$ cat src/rtl/seq_det_pkg.sv
// Shared definitions for the serial pattern detector controller.
//   state_t      : controller FSM encoding (IDLE=0, RUN=1, DONE=2, 3 unused)
//   ST_*         : run status codes reported on status
//   len_width()  : width of a pattern-length field for a given MAX_LEN
package seq_det_pkg;

    typedef enum logic [1:0] {
        S_IDLE = 2'd0,
        S_RUN  = 2'd1,
        S_DONE = 2'd2
    } state_t;

    localparam logic [1:0] ST_NONE   = 2'b00;
    localparam logic [1:0] ST_TARGET = 2'b01;
    localparam logic [1:0] ST_WINDOW = 2'b10;
    localparam logic [1:0] ST_ABORT  = 2'b11;

    function automatic int len_width(input int max_len);
        return $clog2(max_len + 1);
    endfunction

endpackage

$ cat src/rtl/seq_match_core.sv
// History shift register, fill counter and masked pattern compare.
//   clk, reset      : clock, async active-low reset
//   clr             : clear history and fill (new job)
//   shift           : accept bit_in this cycle
//   bit_in          : serial data
//   pattern, len    : latched pattern and its length
//   overlap         : 1 = keep fill after a match
//   match           : combinational, high in the cycle whose shift completes a match
module seq_match_core
    import seq_det_pkg::*;
#(
    parameter  int MAX_LEN = 8,
    localparam int LEN_W   = len_width(MAX_LEN)
) (
    input  logic               clk,
    input  logic               reset,
    input  logic               clr,
    input  logic               shift,
    input  logic               bit_in,
    input  logic [MAX_LEN-1:0] pattern,
    input  logic [LEN_W-1:0]   len,
    input  logic               overlap,
    output logic               match
);

    logic [MAX_LEN-1:0] hist;
    logic [MAX_LEN-1:0] hist_nxt;
    logic [MAX_LEN-1:0] mask;
    logic [LEN_W-1:0]   fill;
    logic [LEN_W-1:0]   fill_nxt;

    // match looks at the post-shift history so the top can count and
    // pulse on the same edge that samples the bit.
    always_comb begin
        hist_nxt = {hist[MAX_LEN-2:0], bit_in};
        fill_nxt = (fill >= len) ? len : fill + LEN_W'(1);
        mask     = '0;
        for (int i = 0; i < MAX_LEN; i++) begin
            mask[i] = (i < int'(len));
        end
        match = shift && (fill_nxt == len) &&
                ((hist_nxt & mask) == (pattern & mask));
    end

    always_ff @(posedge clk or negedge reset) begin
        if (!reset) begin
            hist <= '0;
            fill <= '0;
        end else if (clr) begin
            hist <= '0;
            fill <= '0;
        end else if (shift) begin
            hist <= hist_nxt;
            // Non-overlapping mode needs len fresh bits after each match.
            fill <= (match && !overlap) ? '0 : fill_nxt;
        end
    end

endmodule

$ cat src/rtl/seq_detect_ctrl.sv
// Run controller for a programmable serial pattern detector.
//   Job request (cfg_*) accepted over valid/ready in IDLE; bits on
//   bit_valid/bit_in are scanned in RUN; run ends on target count, window
//   expiry or abort, then DONE pulses for one cycle with a status code.
//   Outputs: cfg_ready, cfg_err, busy, detected, match_count, bit_count,
//   done, status, state_out.
module seq_detect_ctrl
    import seq_det_pkg::*;
#(
    parameter  int MAX_LEN = 8,
    parameter  int CNT_W   = 8,
    parameter  int WIN_W   = 16,
    localparam int LEN_W   = len_width(MAX_LEN)
) (
    input  logic               clk,
    input  logic               reset,
    input  logic               cfg_valid,
    output logic               cfg_ready,
    input  logic [MAX_LEN-1:0] cfg_pattern,
    input  logic [LEN_W-1:0]   cfg_len,
    input  logic               cfg_overlap,
    input  logic [CNT_W-1:0]   cfg_target,
    input  logic [WIN_W-1:0]   cfg_window,
    output logic               cfg_err,
    input  logic               abort,
    input  logic               bit_valid,
    input  logic               bit_in,
    output logic               busy,
    output logic               detected,
    output logic [CNT_W-1:0]   match_count,
    output logic [WIN_W-1:0]   bit_count,
    output logic               done,
    output logic [1:0]         status,
    output logic [1:0]         state_out
);

    state_t             state;
    logic [MAX_LEN-1:0] job_pattern;
    logic [LEN_W-1:0]   job_len;
    logic               job_overlap;
    logic [CNT_W-1:0]   job_target;
    logic [WIN_W-1:0]   job_window;

    logic               len_ok;
    logic               accept;
    logic               shift;
    logic               match;
    logic [CNT_W-1:0]   mc_new;
    logic [WIN_W-1:0]   bc_new;

    assign len_ok = (cfg_len != '0) && (int'(cfg_len) <= MAX_LEN);
    assign accept = (state == S_IDLE) && cfg_valid && len_ok;
    // Abort wins over a coincident bit: the bit is dropped entirely.
    assign shift  = (state == S_RUN) && bit_valid && !abort;

    // Counters saturate instead of wrapping.
    assign mc_new = (&match_count) ? match_count : match_count + CNT_W'(1);
    assign bc_new = (&bit_count)   ? bit_count   : bit_count + WIN_W'(1);

    assign cfg_ready = (state == S_IDLE);
    assign busy      = (state == S_RUN);
    assign state_out = state;

    seq_match_core #(.MAX_LEN(MAX_LEN)) u_core (
        .clk     (clk),
        .reset   (reset),
        .clr     (accept),
        .shift   (shift),
        .bit_in  (bit_in),
        .pattern (job_pattern),
        .len     (job_len),
        .overlap (job_overlap),
        .match   (match)
    );

    always_ff @(posedge clk or negedge reset) begin
        if (!reset) begin
            state       <= S_IDLE;
            job_pattern <= '0;
            job_len     <= '0;
            job_overlap <= 1'b0;
            job_target  <= '0;
            job_window  <= '0;
            match_count <= '0;
            bit_count   <= '0;
            status      <= ST_NONE;
            cfg_err     <= 1'b0;
            detected    <= 1'b0;
            done        <= 1'b0;
        end else begin
            cfg_err  <= 1'b0;
            detected <= 1'b0;
            done     <= 1'b0;
            case (state)
                S_IDLE: begin
                    if (cfg_valid) begin
                        if (len_ok) begin
                            job_pattern <= cfg_pattern;
                            job_len     <= cfg_len;
                            job_overlap <= cfg_overlap;
                            job_target  <= cfg_target;
                            job_window  <= cfg_window;
                            match_count <= '0;
                            bit_count   <= '0;
                            status      <= ST_NONE;
                            state       <= S_RUN;
                        end else begin
                            cfg_err <= 1'b1;
                        end
                    end
                end
                S_RUN: begin
                    if (abort) begin
                        status <= ST_ABORT;
                        done   <= 1'b1;
                        state  <= S_DONE;
                    end else if (bit_valid) begin
                        bit_count <= bc_new;
                        if (match) begin
                            match_count <= mc_new;
                            detected    <= 1'b1;
                        end
                        // Target takes priority when both limits hit on one bit.
                        if (match && (job_target != '0) && (mc_new == job_target)) begin
                            status <= ST_TARGET;
                            done   <= 1'b1;
                            state  <= S_DONE;
                        end else if ((job_window != '0) && (bc_new == job_window)) begin
                            status <= ST_WINDOW;
                            done   <= 1'b1;
                            state  <= S_DONE;
                        end
                    end
                end
                S_DONE:  state <= S_IDLE;
                default: state <= S_IDLE;
            endcase
        end
    end

endmodule
$ cat config.mk
export PLATFORM = asap7
export DESIGN_NAME = seq_detect_ctrl
export DESIGN_NICKNAME = d
export VERILOG_FILES = /design/src/rtl/seq_det_pkg.sv /design/src/rtl/seq_match_core.sv /design/src/rtl/seq_detect_ctrl.sv
export SDC_FILE = /design/constraint.sdc
export NUM_CORES = 1
export LEC_CHECK = 0
export BUFFER_PORTS_ARGS = -buffer_cell BUFx3_ASAP7_75t_R
export CAP_MARGIN = 25
export CORE_MARGIN = 0.5
export CORE_UTILIZATION = 55
export CORNER = WC
export CTS_BUF_LIST = BUFx2_ASAP7_75t_R
export CTS_CLUSTER_SIZE = 30
export DETAILED_ROUTE_END_ITERATION = 6
export PLACE_DENSITY = 0.89
export SYNTH_ARGS = -nofsm -noshare
export SYNTH_HDL_FRONTEND = slang
export SYNTH_HIERARCHICAL = 1
export SYNTH_MINIMUM_KEEP_SIZE = 0
export SYNTH_SLANG_ARGS = --single-unit
$ cat constraint.sdc
# times in ps, capacitances in fF
create_clock -name clk -period 1180 [get_ports clk]
set_input_delay 118 -clock clk [delete_from_list [all_inputs] [get_ports clk]]
set_output_delay 118 -clock clk [all_outputs]
set_load 10 [all_outputs]
* Word level (Yosys, flattened, before mapping)
Index checks and enable logic that the tools add are counted.
Storage, ports and cells: bits in writable memories 0, output and inout bits 33, latch bits 0, memories 0, input bits 43, word-level logic and storage cells 111, bits in read-only memories 0, register bits 79
Operators by class: eq/ne operators 12, add/sub/neg operators 3, bitwise logic cells 2, $mul 0, order comparisons 10, shift operators 0, reductions and logical operators 26, muxes and demuxes 44, divide/modulo/power cells 0
Operator list (number):
- $mux 16 | 5
- $mux 8 | 6
- $pmux 16 s2 | 1
- $mux 2 | 11
- $add 16x1->16 const B | 1
- $and 8x8->8 | 2
- $eq 16x16->1 | 1
- $eq 8x8->1 | 2
- $lt 3x4->1 const A | 4
- $mux 4 | 4
- $pmux 8 s2 | 1
- $reduce_and 16->1 | 1
- $reduce_bool 16->1 | 1
- $mux 7 | 2
- $mux 1 | 12
- $logic_and 1x1->1 | 11
- $reduce_and 5->1 | 2
- $add 8x1->8 const B | 1
- $lt 1x4->1 const A | 2
- $lt 2x4->1 const A | 2
- $pmux 2 s2 | 2
- $reduce_and 8->1 | 1
- $reduce_bool 8->1 | 1
- $ne 2x2->1 const B | 3
- other kinds (15) | 18

* Logic depth before layout (Yosys ltp)
Gate-level depths: netlist of run 1.
depth in word-level cells 11, gate-level depth with buffers 20

* Hierarchy
The synthesis of run 1 kept the hierarchy.
Modules (own cells, without submodules):
- seq_detect_ctrl | cells each 456, area each 61.309 um^2, times used 1, seq. area each 25.777 um^2
- seq_match_core | cells each 109, area each 14.230 um^2, times used 1, seq. area each 4.170 um^2

* Least setup slack after synthesis of run 1
OpenSTA, ideal clock, no wires.
path kind reg2reg, start register state[0], in the netlist state_out[0], end register status[1], buffers on the path 5, data required time 1147.0 ps, arrival 1001.9 ps, cell stages (with the launch flop) 21, path slack 145.1 ps, clock period less this slack 1034.9 ps, setup time 33.0 ps, cell sequence DFFASRHQNx1 BUFx2 INVx1 NAND2x1 OR3x1 BUFx2 INVx1 BUFx2 BUFx6f INVx1 AO21x1 OR4x1 AO221x1 INVx1 OA21x2 OA211x2 AND4x2 AO31x2 AO21x1 AO32x1 BUFx3
On the way: cells in the longest elaborated chain, start to end 11, elaborated cells between the ends (all ways) 18, classes of those cells 5 x eq/ne; 4 x mux; 9 x reduce/logical
Ends and longest elaborated chain:
- start, declared | line seq_detect_ctrl.sv:37 | state_t state;
- start signal, assigned | line seq_detect_ctrl.sv:78 | state <= S_IDLE;
- start signal, assigned | line seq_detect_ctrl.sv:106 | state <= S_RUN;
- start signal, assigned | line seq_detect_ctrl.sv:116 | state <= S_DONE;
- $eq 2x1->1 (*) | line seq_detect_ctrl.sv:54 | assign shift = (state == S_RUN) && bit_valid && !abort;
- $logic_and 1x1->1 (*) (2 in a row) | line seq_detect_ctrl.sv:54
- via shift | line seq_detect_ctrl.sv:46 | logic shift;
- $logic_and 1x1->1 (*) (2 in a row) | line seq_match_core.sv:41 | match = shift && (fill_nxt == len) &&
- via match | line seq_detect_ctrl.sv:47 | logic match;
- $logic_and 1x1->1 (*) (2 in a row) | line seq_detect_ctrl.sv:124 | if (match && (job_target != '0) && (mc_new == job_target)) begin
- $mux 2 | line seq_detect_ctrl.sv:124
- $mux 2 | line seq_detect_ctrl.sv:117 | end else if (bit_valid) begin
- $mux 2 | line seq_detect_ctrl.sv:113 | if (abort) begin
- $pmux 2 s2 | line seq_detect_ctrl.sv:94 | case (state)
- end signal, assigned | line seq_detect_ctrl.sv:114 | status <= ST_ABORT;
- end signal, assigned | line seq_detect_ctrl.sv:125 | status <= ST_TARGET;
- end signal, assigned | line seq_detect_ctrl.sv:129 | status <= ST_WINDOW;
- end, declared | line seq_detect_ctrl.sv:33 | output logic [1:0] status,
The timed path passes the listed nets; every way through them passes the cells marked *. The select of a mux whose other input is x is not followed. A chain may end at the register's enable or synchronous reset.

* Final worst setup path of run 1
start register state[0], in the netlist state_out[0], end register status[1]
On the way: cells in the longest elaborated chain, start to end 11, elaborated cells between the ends (all ways) 18, classes of those cells 5 x eq/ne; 4 x mux; 9 x reduce/logical
Ends and longest elaborated chain (line):
- $eq 2x1->1 (*) | seq_detect_ctrl.sv:54
- $logic_and 1x1->1 (*) (2 in a row) | seq_detect_ctrl.sv:54
- $logic_and 1x1->1 (*) (2 in a row) | seq_match_core.sv:41
- via match | seq_detect_ctrl.sv:47
- $logic_and 1x1->1 (*) (2 in a row) | seq_detect_ctrl.sv:124
- $mux 2 | seq_detect_ctrl.sv:124
- $mux 2 | seq_detect_ctrl.sv:117
- $mux 2 | seq_detect_ctrl.sv:113
- $pmux 2 s2 | seq_detect_ctrl.sv:94
Marks and branches as above.

==> results of run 1 <==
==> where the power goes <==
group	switching (W)	internal, W
registers	0.0000152	0.0000690
clock network	0.0000206	0.00000732
logic	0.0000553	0.0000541
==> metal layers <==
metal / vias to the layer above / routed length, um / track usage, %
M7: - / 0 / 0
M6: 0 / 0 / 0
M5: 0 / 37 / 3.14
M4: 52 / 211 / 2.73
M3: 442 / 762 / 23.9
M2: 3021 / 503 / 27.2
M1: 2084 / - / -
==> path summary, 6_finish.rpt <==
path | to | startpoint | slack (ps) | cells after the start
max in group asynchronous | bit_count[12]$_DFFE_PN0P_ | reset | 910 | 2
min reg2reg | bit_count[15]$_DFFE_PN0P_ | bit_count[15]$_DFFE_PN0P_ | 95 | 1
max | status[1]$_DFFE_PN0P_ | state_out[0]$_DFFE_PN0P_ | 329 | 15
min in group asynchronous | job_len[2]$_DFFE_PN0P_ | reset | 43 | 1
min | job_window[15]$_DFFE_PN0P_ | cfg_window[15] | 34 | 2
max reg2reg | status[1]$_DFFE_PN0P_ | state_out[0]$_DFFE_PN0P_ | 329 | 15
==> final cells by class <==
cell class                 instances  area [sq um]  share of cell area [%]
clock buffer                       9         0.656                   0.765
clock inverter                     6         0.379                   0.442
inverter                          73          3.22                    3.76
multi-input combinational        368          38.8                    45.2
sequential                        79          29.9                    34.9
tap                               86          2.51                    2.92
tie                               79          3.46                    4.03
timing repair buffer              79          6.85                    7.99
==> sequential cells by signal, indices dropped and copies added (netlist names), 2 cells and up <==
signal and count:
bit_count 16, job_window 16, job_pattern 8, job_target 8
match_count 8, u_core/hist 7, job_len 4, u_core/fill 4
state_out 2, status 2
==> critical path: stages, from the launching register on <==
cell and delay (ps):
DFFASRHQNx1 105, INVx1 32, NAND2x1 30, OR3x1 98, INVx1 36, INVx1 53
AO21x1 46, OR4x1 57, AO221x1 63, INVx1 50, OA21x2 45, OA211x2 41
AND4x2 54, AO31x2 48, AO21x1 33, AO32x1 36
==> kinds of logic (layout without fill, tap and decap cells) <==
logic type	count (synthesis)	after routing
fa+ha+maj	1	1
xor+xnor	34	34
simple gates	167	167
flops	79	79
buf+inv	116	167
compound gates	166	166
other cells	2	79
==> metrics by stage <==
stage / hold WS, ps / instances / cell area, sq um / utilization (%) / setup slack (ps)
floorplan: 89.8 / 642 / 78.9 / - / 145
global placement: 96.8 / 764 / 84.7 / 62.6 / 361
detailed placement: 97.1 / 764 / 84.7 / 62.6 / 342
CTS: 31.0 / 779 / 85.8 / 63.3 / 338
global route: 21.7 / 779 / 85.8 / 63.3 / 311
finish: 34.5 / 779 / 85.8 / 63.3 / 329
==> cell usage in the layout (no fill, tap or decap), types with 2 or more instances in the layout <==
cell / count
OR2x2: 12
AO31x2: 2
AND3x1: 36
AO221x1: 4
AO22x1: 2
AND5x1: 4
OAI21x1: 13
AOI21x1: 5
XNOR2x1: 4
OR5x1: 2
OA31x2: 4
XNOR2x2: 24
OA211x2: 12
BUFx2: 13
AO21x1: 73
INVx1: 71
AND2x2: 11
NOR2x1: 29
TIEHIx1: 79
AO32x1: 13
INVx2: 6
OR3x1: 19
OAI22x1: 2
INVx3: 2
OR4x1: 12
BUFx3: 75
AND4x1: 5
NAND2x1: 31
OA21x2: 33
XOR2x2: 6
DFFASRHQNx1: 79
OA22x2: 2
==> impl_metrics.py, run 1 <==
metrics = {
    "sta": {
        "fmax_mhz": 1180,
        "final.period_utilization_pct": 72.1,
        "relSlewSlack_pct": 16.6,
        "clock_skew_ps": 11.4,
        "worst_pin_slew_ps": 267,
        "fin_tns_setup_ps": 0,
        "setup_viol_count_final": 0,
        "hold_viol_final": 0,
        "slew_viol_final": 0,
        "rsz0062_at_grt": "false",
        "period_needed_ps": 851,
    },
    "clock_network": {
        "post_cts_resized": 0,
        "cts.sinks": 79,
        "cts_hold_buffers": 0,
        "post-cts-setup-buffers": 0,
        "clkTransAtPathRegs_ps": 59,
        "cts_buffer_depth": 2,
        "tritoncts": "built",
        "cts-root-buf": "BUFx2",
        "clk_latency_ps": 101,
        "cts_max_level": 3,
        "cts_inserted_buffers": 9,
    },
    "final_layout": {
        "final_nets": 732,
        "drive_gt1_share_pct": 30.0,
        "fillCellCount": 707,
        "diodes": 0,
        "syn_to_final_growth_pct": 13.5,
    },
    "routing": {
        "wl_per_cell_um": 1.94,
        "ant_nets": 0,
        "post-route-drc-count": 0,
        "drtIter0Drc": 128,
        "via_per_inst": 7.19,
        "first_pass_iters": 4,
        "wl_mm": 1.51,
        "vias": 5599,
    },
    "logic_synthesis": {
        "synth_flop_cell": "DFFASRHQNx1",
        "ys_seq_elements": 79,
        "synth_most_common_cell": "DFFASRHQNx1",
        "yosysSeqAreaShare_pct": 39.6,
        "synth-xor-area-share_pct": 7.30,
        "syn_avg_cell_area_sq_um": 0.134,
        "synth_top_area_share_pct": 39.6,
        "synth-simple-area-share_pct": 20.3,
        "synth_commonest_cells": "DFFASRHQNx1, AO21x1, INVx1",
        "ys_types": 40,
        "synth_top_cell_by_area": "DFFASRHQNx1",
        "yosysWarningCount": 33,
        "synth_compound_area_share_pct": 23.5,
        "synth.area.top_cells": "DFFASRHQNx1, AO21x1, XNOR2x2",
        "synth_comb_area_leader": "compound AO/OA/AOI/OAI gates",
        "postSynthCellCount": 565,
        "synth_async_sr_flop_share_pct": 100,
        "synth-adder-area-share_pct": 0.174,
        "synth_area_sq_um": 75.5,
    },
    "critical_path": {
        "critPathLaunchType": "flop",
        "path_class": "reg2reg",
        "end_kind": "flop",
        "arrival_ps": 932,
        "crit_required_ps": 1262,
        "crit_fanout": 10,
    },
    "die": {
        "pin_count": 76,
        "design.core.area_sq_um": 135,
        "start_util_pct": 55.8,
        "placementRows": 43,
        "die_w_um": 12.7,
        "die_y_um": 12.7,
        "die_area_sq_um": 162,
    },
    "hold_path": {
        "hold_path.class": "in2reg",
    },
    "pwr": {
        "power-per-cell-area_nw_per_um2": 2590,
        "finalPower_w": 0.000222,
        "irDropWorstVdd_v": 0.000923,
        "p_leak_nw": 882,
    },
    "job": {
        "cap_violations": 0,
    },
    "global_route": {
        "grt_overflow": 0,
        "grt_pass1_wl_mm": 2.42,
        "grt.total_usage_pct": 11.6,
        "grt_pass1_vias": 5133,
        "grt_max_degree": 45,
    },
    "placed_design": {
        "gp_congestion": 0.555,
        "place_hpwl_mm": 1.14,
        "port_buffers": 75,
    },
    "run_status": {
        "status": "complete, no violations",
    },
}
Power figures use the tool's default switching activity.
==> run 2, diff against run 1 <==
--- a/config.mk
+++ b/config.mk
@@ -8,12 +8,12 @@
 export BUFFER_PORTS_ARGS = -buffer_cell BUFx3_ASAP7_75t_R
 export CAP_MARGIN = 25
 export CORE_MARGIN = 0.5
-export CORE_UTILIZATION = 55
+export CORE_UTILIZATION = 54
 export CORNER = WC
 export CTS_BUF_LIST = BUFx2_ASAP7_75t_R
 export CTS_CLUSTER_SIZE = 30
 export DETAILED_ROUTE_END_ITERATION = 6
-export PLACE_DENSITY = 0.89
+export PLACE_DENSITY = 0.91
 export SYNTH_ARGS = -nofsm -noshare
 export SYNTH_HDL_FRONTEND = slang
 export SYNTH_HIERARCHICAL = 1
==> constraint.sdc (replaced) <==
# times in ps, capacitances in fF
create_clock -name clk -period 710 [get_ports clk]
set_input_delay 71 -clock clk [delete_from_list [all_inputs] [get_ports clk]]
set_output_delay 71 -clock clk [all_outputs]
set_load 10 [all_outputs]
==> run 2 against run 1 <==
Non-clock buffer count is 71 higher. Largest cell class unchanged. Combinational power is 75% higher. Fmax is 20% higher. Power is 70% higher. Cell count is 9.0% higher. Sequential share of layout area is 2.1 points lower.
==> impl_metrics.py, run 2 (synthesis results as in run 1) <==
metrics = {
    "die": {
        "pin_count": 76,
        "placementRows": 43,
        "die_area_sq_um": 165,
        "die_y_um": 12.8,
        "design.core.area_sq_um": 137,
        "die_w_um": 12.8,
        "start_util_pct": 55.3,
    },
    "final_layout": {
        "multi_input_area_sq_um": 38.8,
        "fin_util_pct": 66.8,
        "mostFrequentLayoutCell": "BUFx2",
        "top_regs": "bit_count: 16 flops, job_window: 16 flops",
        "stdcell_area_sq_um": 91.3,
        "stdcell_count": 849,
        "final-seq-area_sq_um": 29.9,
        "final_cell_mix": "BUFx2, DFFASRHQNx1, TIEHIx1",
        "fillCellCount": 642,
        "final_nets": 803,
        "syn_to_final_growth_pct": 20.9,
        "diodes": 0,
        "drive_gt1_share_pct": 37.1,
    },
    "pwr": {
        "irDropWorstVdd_v": 0.00159,
        "power-per-cell-area_nw_per_um2": 4150,
        "p_leak_nw": 974,
    },
    "critical_path": {
        "path_class": "reg2reg",
        "path_cells": "INVx8 > NAND2x2 > OR3x1 > INVx6 > INVx8 > AO21x1 > OR4x1 > AO221x1 > INVx2 > OA21x2 > OA211x2 > AND4x2 > AO31x2 > AO21x1 > AO32x1",
        "arrival_ps": 781,
        "crit_required_ps": 784,
        "r2r_cells": 15,
        "critPathMaxStageDelay_ps": 137,
        "rr_startpoint": "state_out[0]$_DFFE_PN0P_",
        "critPathLaunchType": "flop",
        "end_kind": "flop",
        "r2r_end": "status[1]$_DFFE_PN0P_",
        "rrSetupSlack_ps": 3,
        "cpMaxStageDelayCell": "DFFASRHQNx1",
        "crit_fanout": 9,
    },
    "sta": {
        "final.period_utilization_pct": 99.5,
        "setup_viol_count_final": 0,
        "fin_tns_setup_ps": 0,
        "worst_pin_slew_ps": 260,
        "clock_skew_ps": 10.6,
        "period_needed_ps": 707,
        "rsz0062_at_grt": "true",
        "hold_viol_final": 0,
        "fmax_mhz": 1420,
        "slew_viol_final": 0,
        "final.setup.worst_slack_ps": 3.41,
        "relSlewSlack_pct": 18.8,
    },
    "clock_network": {
        "cts-root-buf": "BUFx2",
        "cts_inserted_buffers": 9,
        "cts.sinks": 79,
        "tritoncts": "built",
        "clkTransAtPathRegs_ps": 61,
        "clk_latency_ps": 103,
        "cts_max_level": 3,
        "cts_buffer_depth": 2,
    },
    "global_route": {
        "grt_pass1_vias": 5280,
        "grt.total_usage_pct": 12.0,
        "grt_max_degree": 53,
        "grt_pass1_wl_mm": 2.52,
        "grt_overflow": 0,
    },
    "hold_path": {
        "hold_path.class": "in2reg",
        "min_to": "job_window[2]$_DFFE_PN0P_",
        "hold_depth": 3,
        "min-delay-start": "cfg_window[2]",
    },
    "placed_design": {
        "place_hpwl_mm": 1.15,
        "dp.cells": 775,
        "port_buffers": 75,
        "place_area_sq_um": 85.9,
        "gp_congestion": 0.549,
        "preCtsSetupSlack_ps": -1.27,
    },
    "routing": {
        "via_per_inst": 7.04,
        "wl_mm": 1.59,
        "wl_per_cell_um": 1.87,
        "post-route-drc-count": 0,
        "ant_nets": 0,
        "vias": 5979,
        "drtIter0Drc": 173,
        "first_pass_iters": 4,
    },
    "job": {
        "cap_violations": 0,
    },
    "run_status": {
        "status": "complete, no violations",
    },
}
## run 2: cell count changes in the layout (fill, tap and decap cells not counted), sizes merged
cell  before  now
BUF       88  160
INV       79   77
## run 2: worst max-delay path by stage
| stage | from | endpoint | slack [ps] | depth (start not counted) |
|---|---|---|---|---|
| 3_3_place_gp | state_out[0]$_DFFE_PN0P_ | status[1]$_DFFE_PN0P_ | 17 | 15 |
| 5_1_grt | state_out[0]$_DFFE_PN0P_ | status[1]$_DFFE_PN0P_ | -4 | 15 |
| 2_1_floorplan | state_out[0]$_DFFE_PN0P_ | status[1]$_DFFE_PN0P_ | -87 | 20 |
| 4_1_cts | state_out[0]$_DFFE_PN0P_ | status[1]$_DFFE_PN0P_ | 0.2 | 15 |
| 3_5_place_dp | state_out[0]$_DFFE_PN0P_ | status[1]$_DFFE_PN0P_ | -1 | 15 |
| 6_report | state_out[0]$_DFFE_PN0P_ | status[1]$_DFFE_PN0P_ | 3 | 15 |
## run 2: power breakdown
part	switching, W	leakage, nW	internal (W)	total (W)
registers	0.0000229	168	0.000115	0.000138
logic	0.0000975	793	0.0000948	0.000193
clock network	0.0000347	13.7	0.0000129	0.0000477
## run 2: worst max-delay path: cells and delay by family, from the launching register on
kind,cells,cell delay (ps)
flops,1,137
compound gates,7,283
simple gates,4,180
buf+inv,4,75
## run 2: cell type report
cell class	instances	area share, %
flip-flops and latches	79	32.8
inverters	73	3.85
clock buffers	10	0.798
repair buffers	150	13.2
clock inverters	4	0.319
well taps	86	2.75
tie cells	79	3.78
multi-input cells	368	42.5
## run 2: metrics by stage
step	hold slack [ps]	total power, W
floorplan	42.8	0.000301
global placement	96.9	0.000323
detailed placement	99.1	0.000326
CTS	1.04	0.000374
global route	0.0927	0.000392
finish	12.6	0.000378
## run 2: metal layers
layer | vias to the layer above | global-route usage [%] | routed length, um
M7 | - | 0 | 0
M6 | 0 | 0 | 0
M5 | 0 | 3.63 | 43
M4 | 56 | 2.89 | 185
M3 | 508 | 23.6 | 808
M2 | 3193 | 28.6 | 554
M1 | 2222 | - | -
## run 2: repair_timing
action	CTS	global route
pin swaps	1	5
resized for setup	0	0
endpoints found under the hold margin	19	35
hold buffers	17	34
gates cloned	0	0
setup buffers	4	5
setup endpoints to repair	1	4
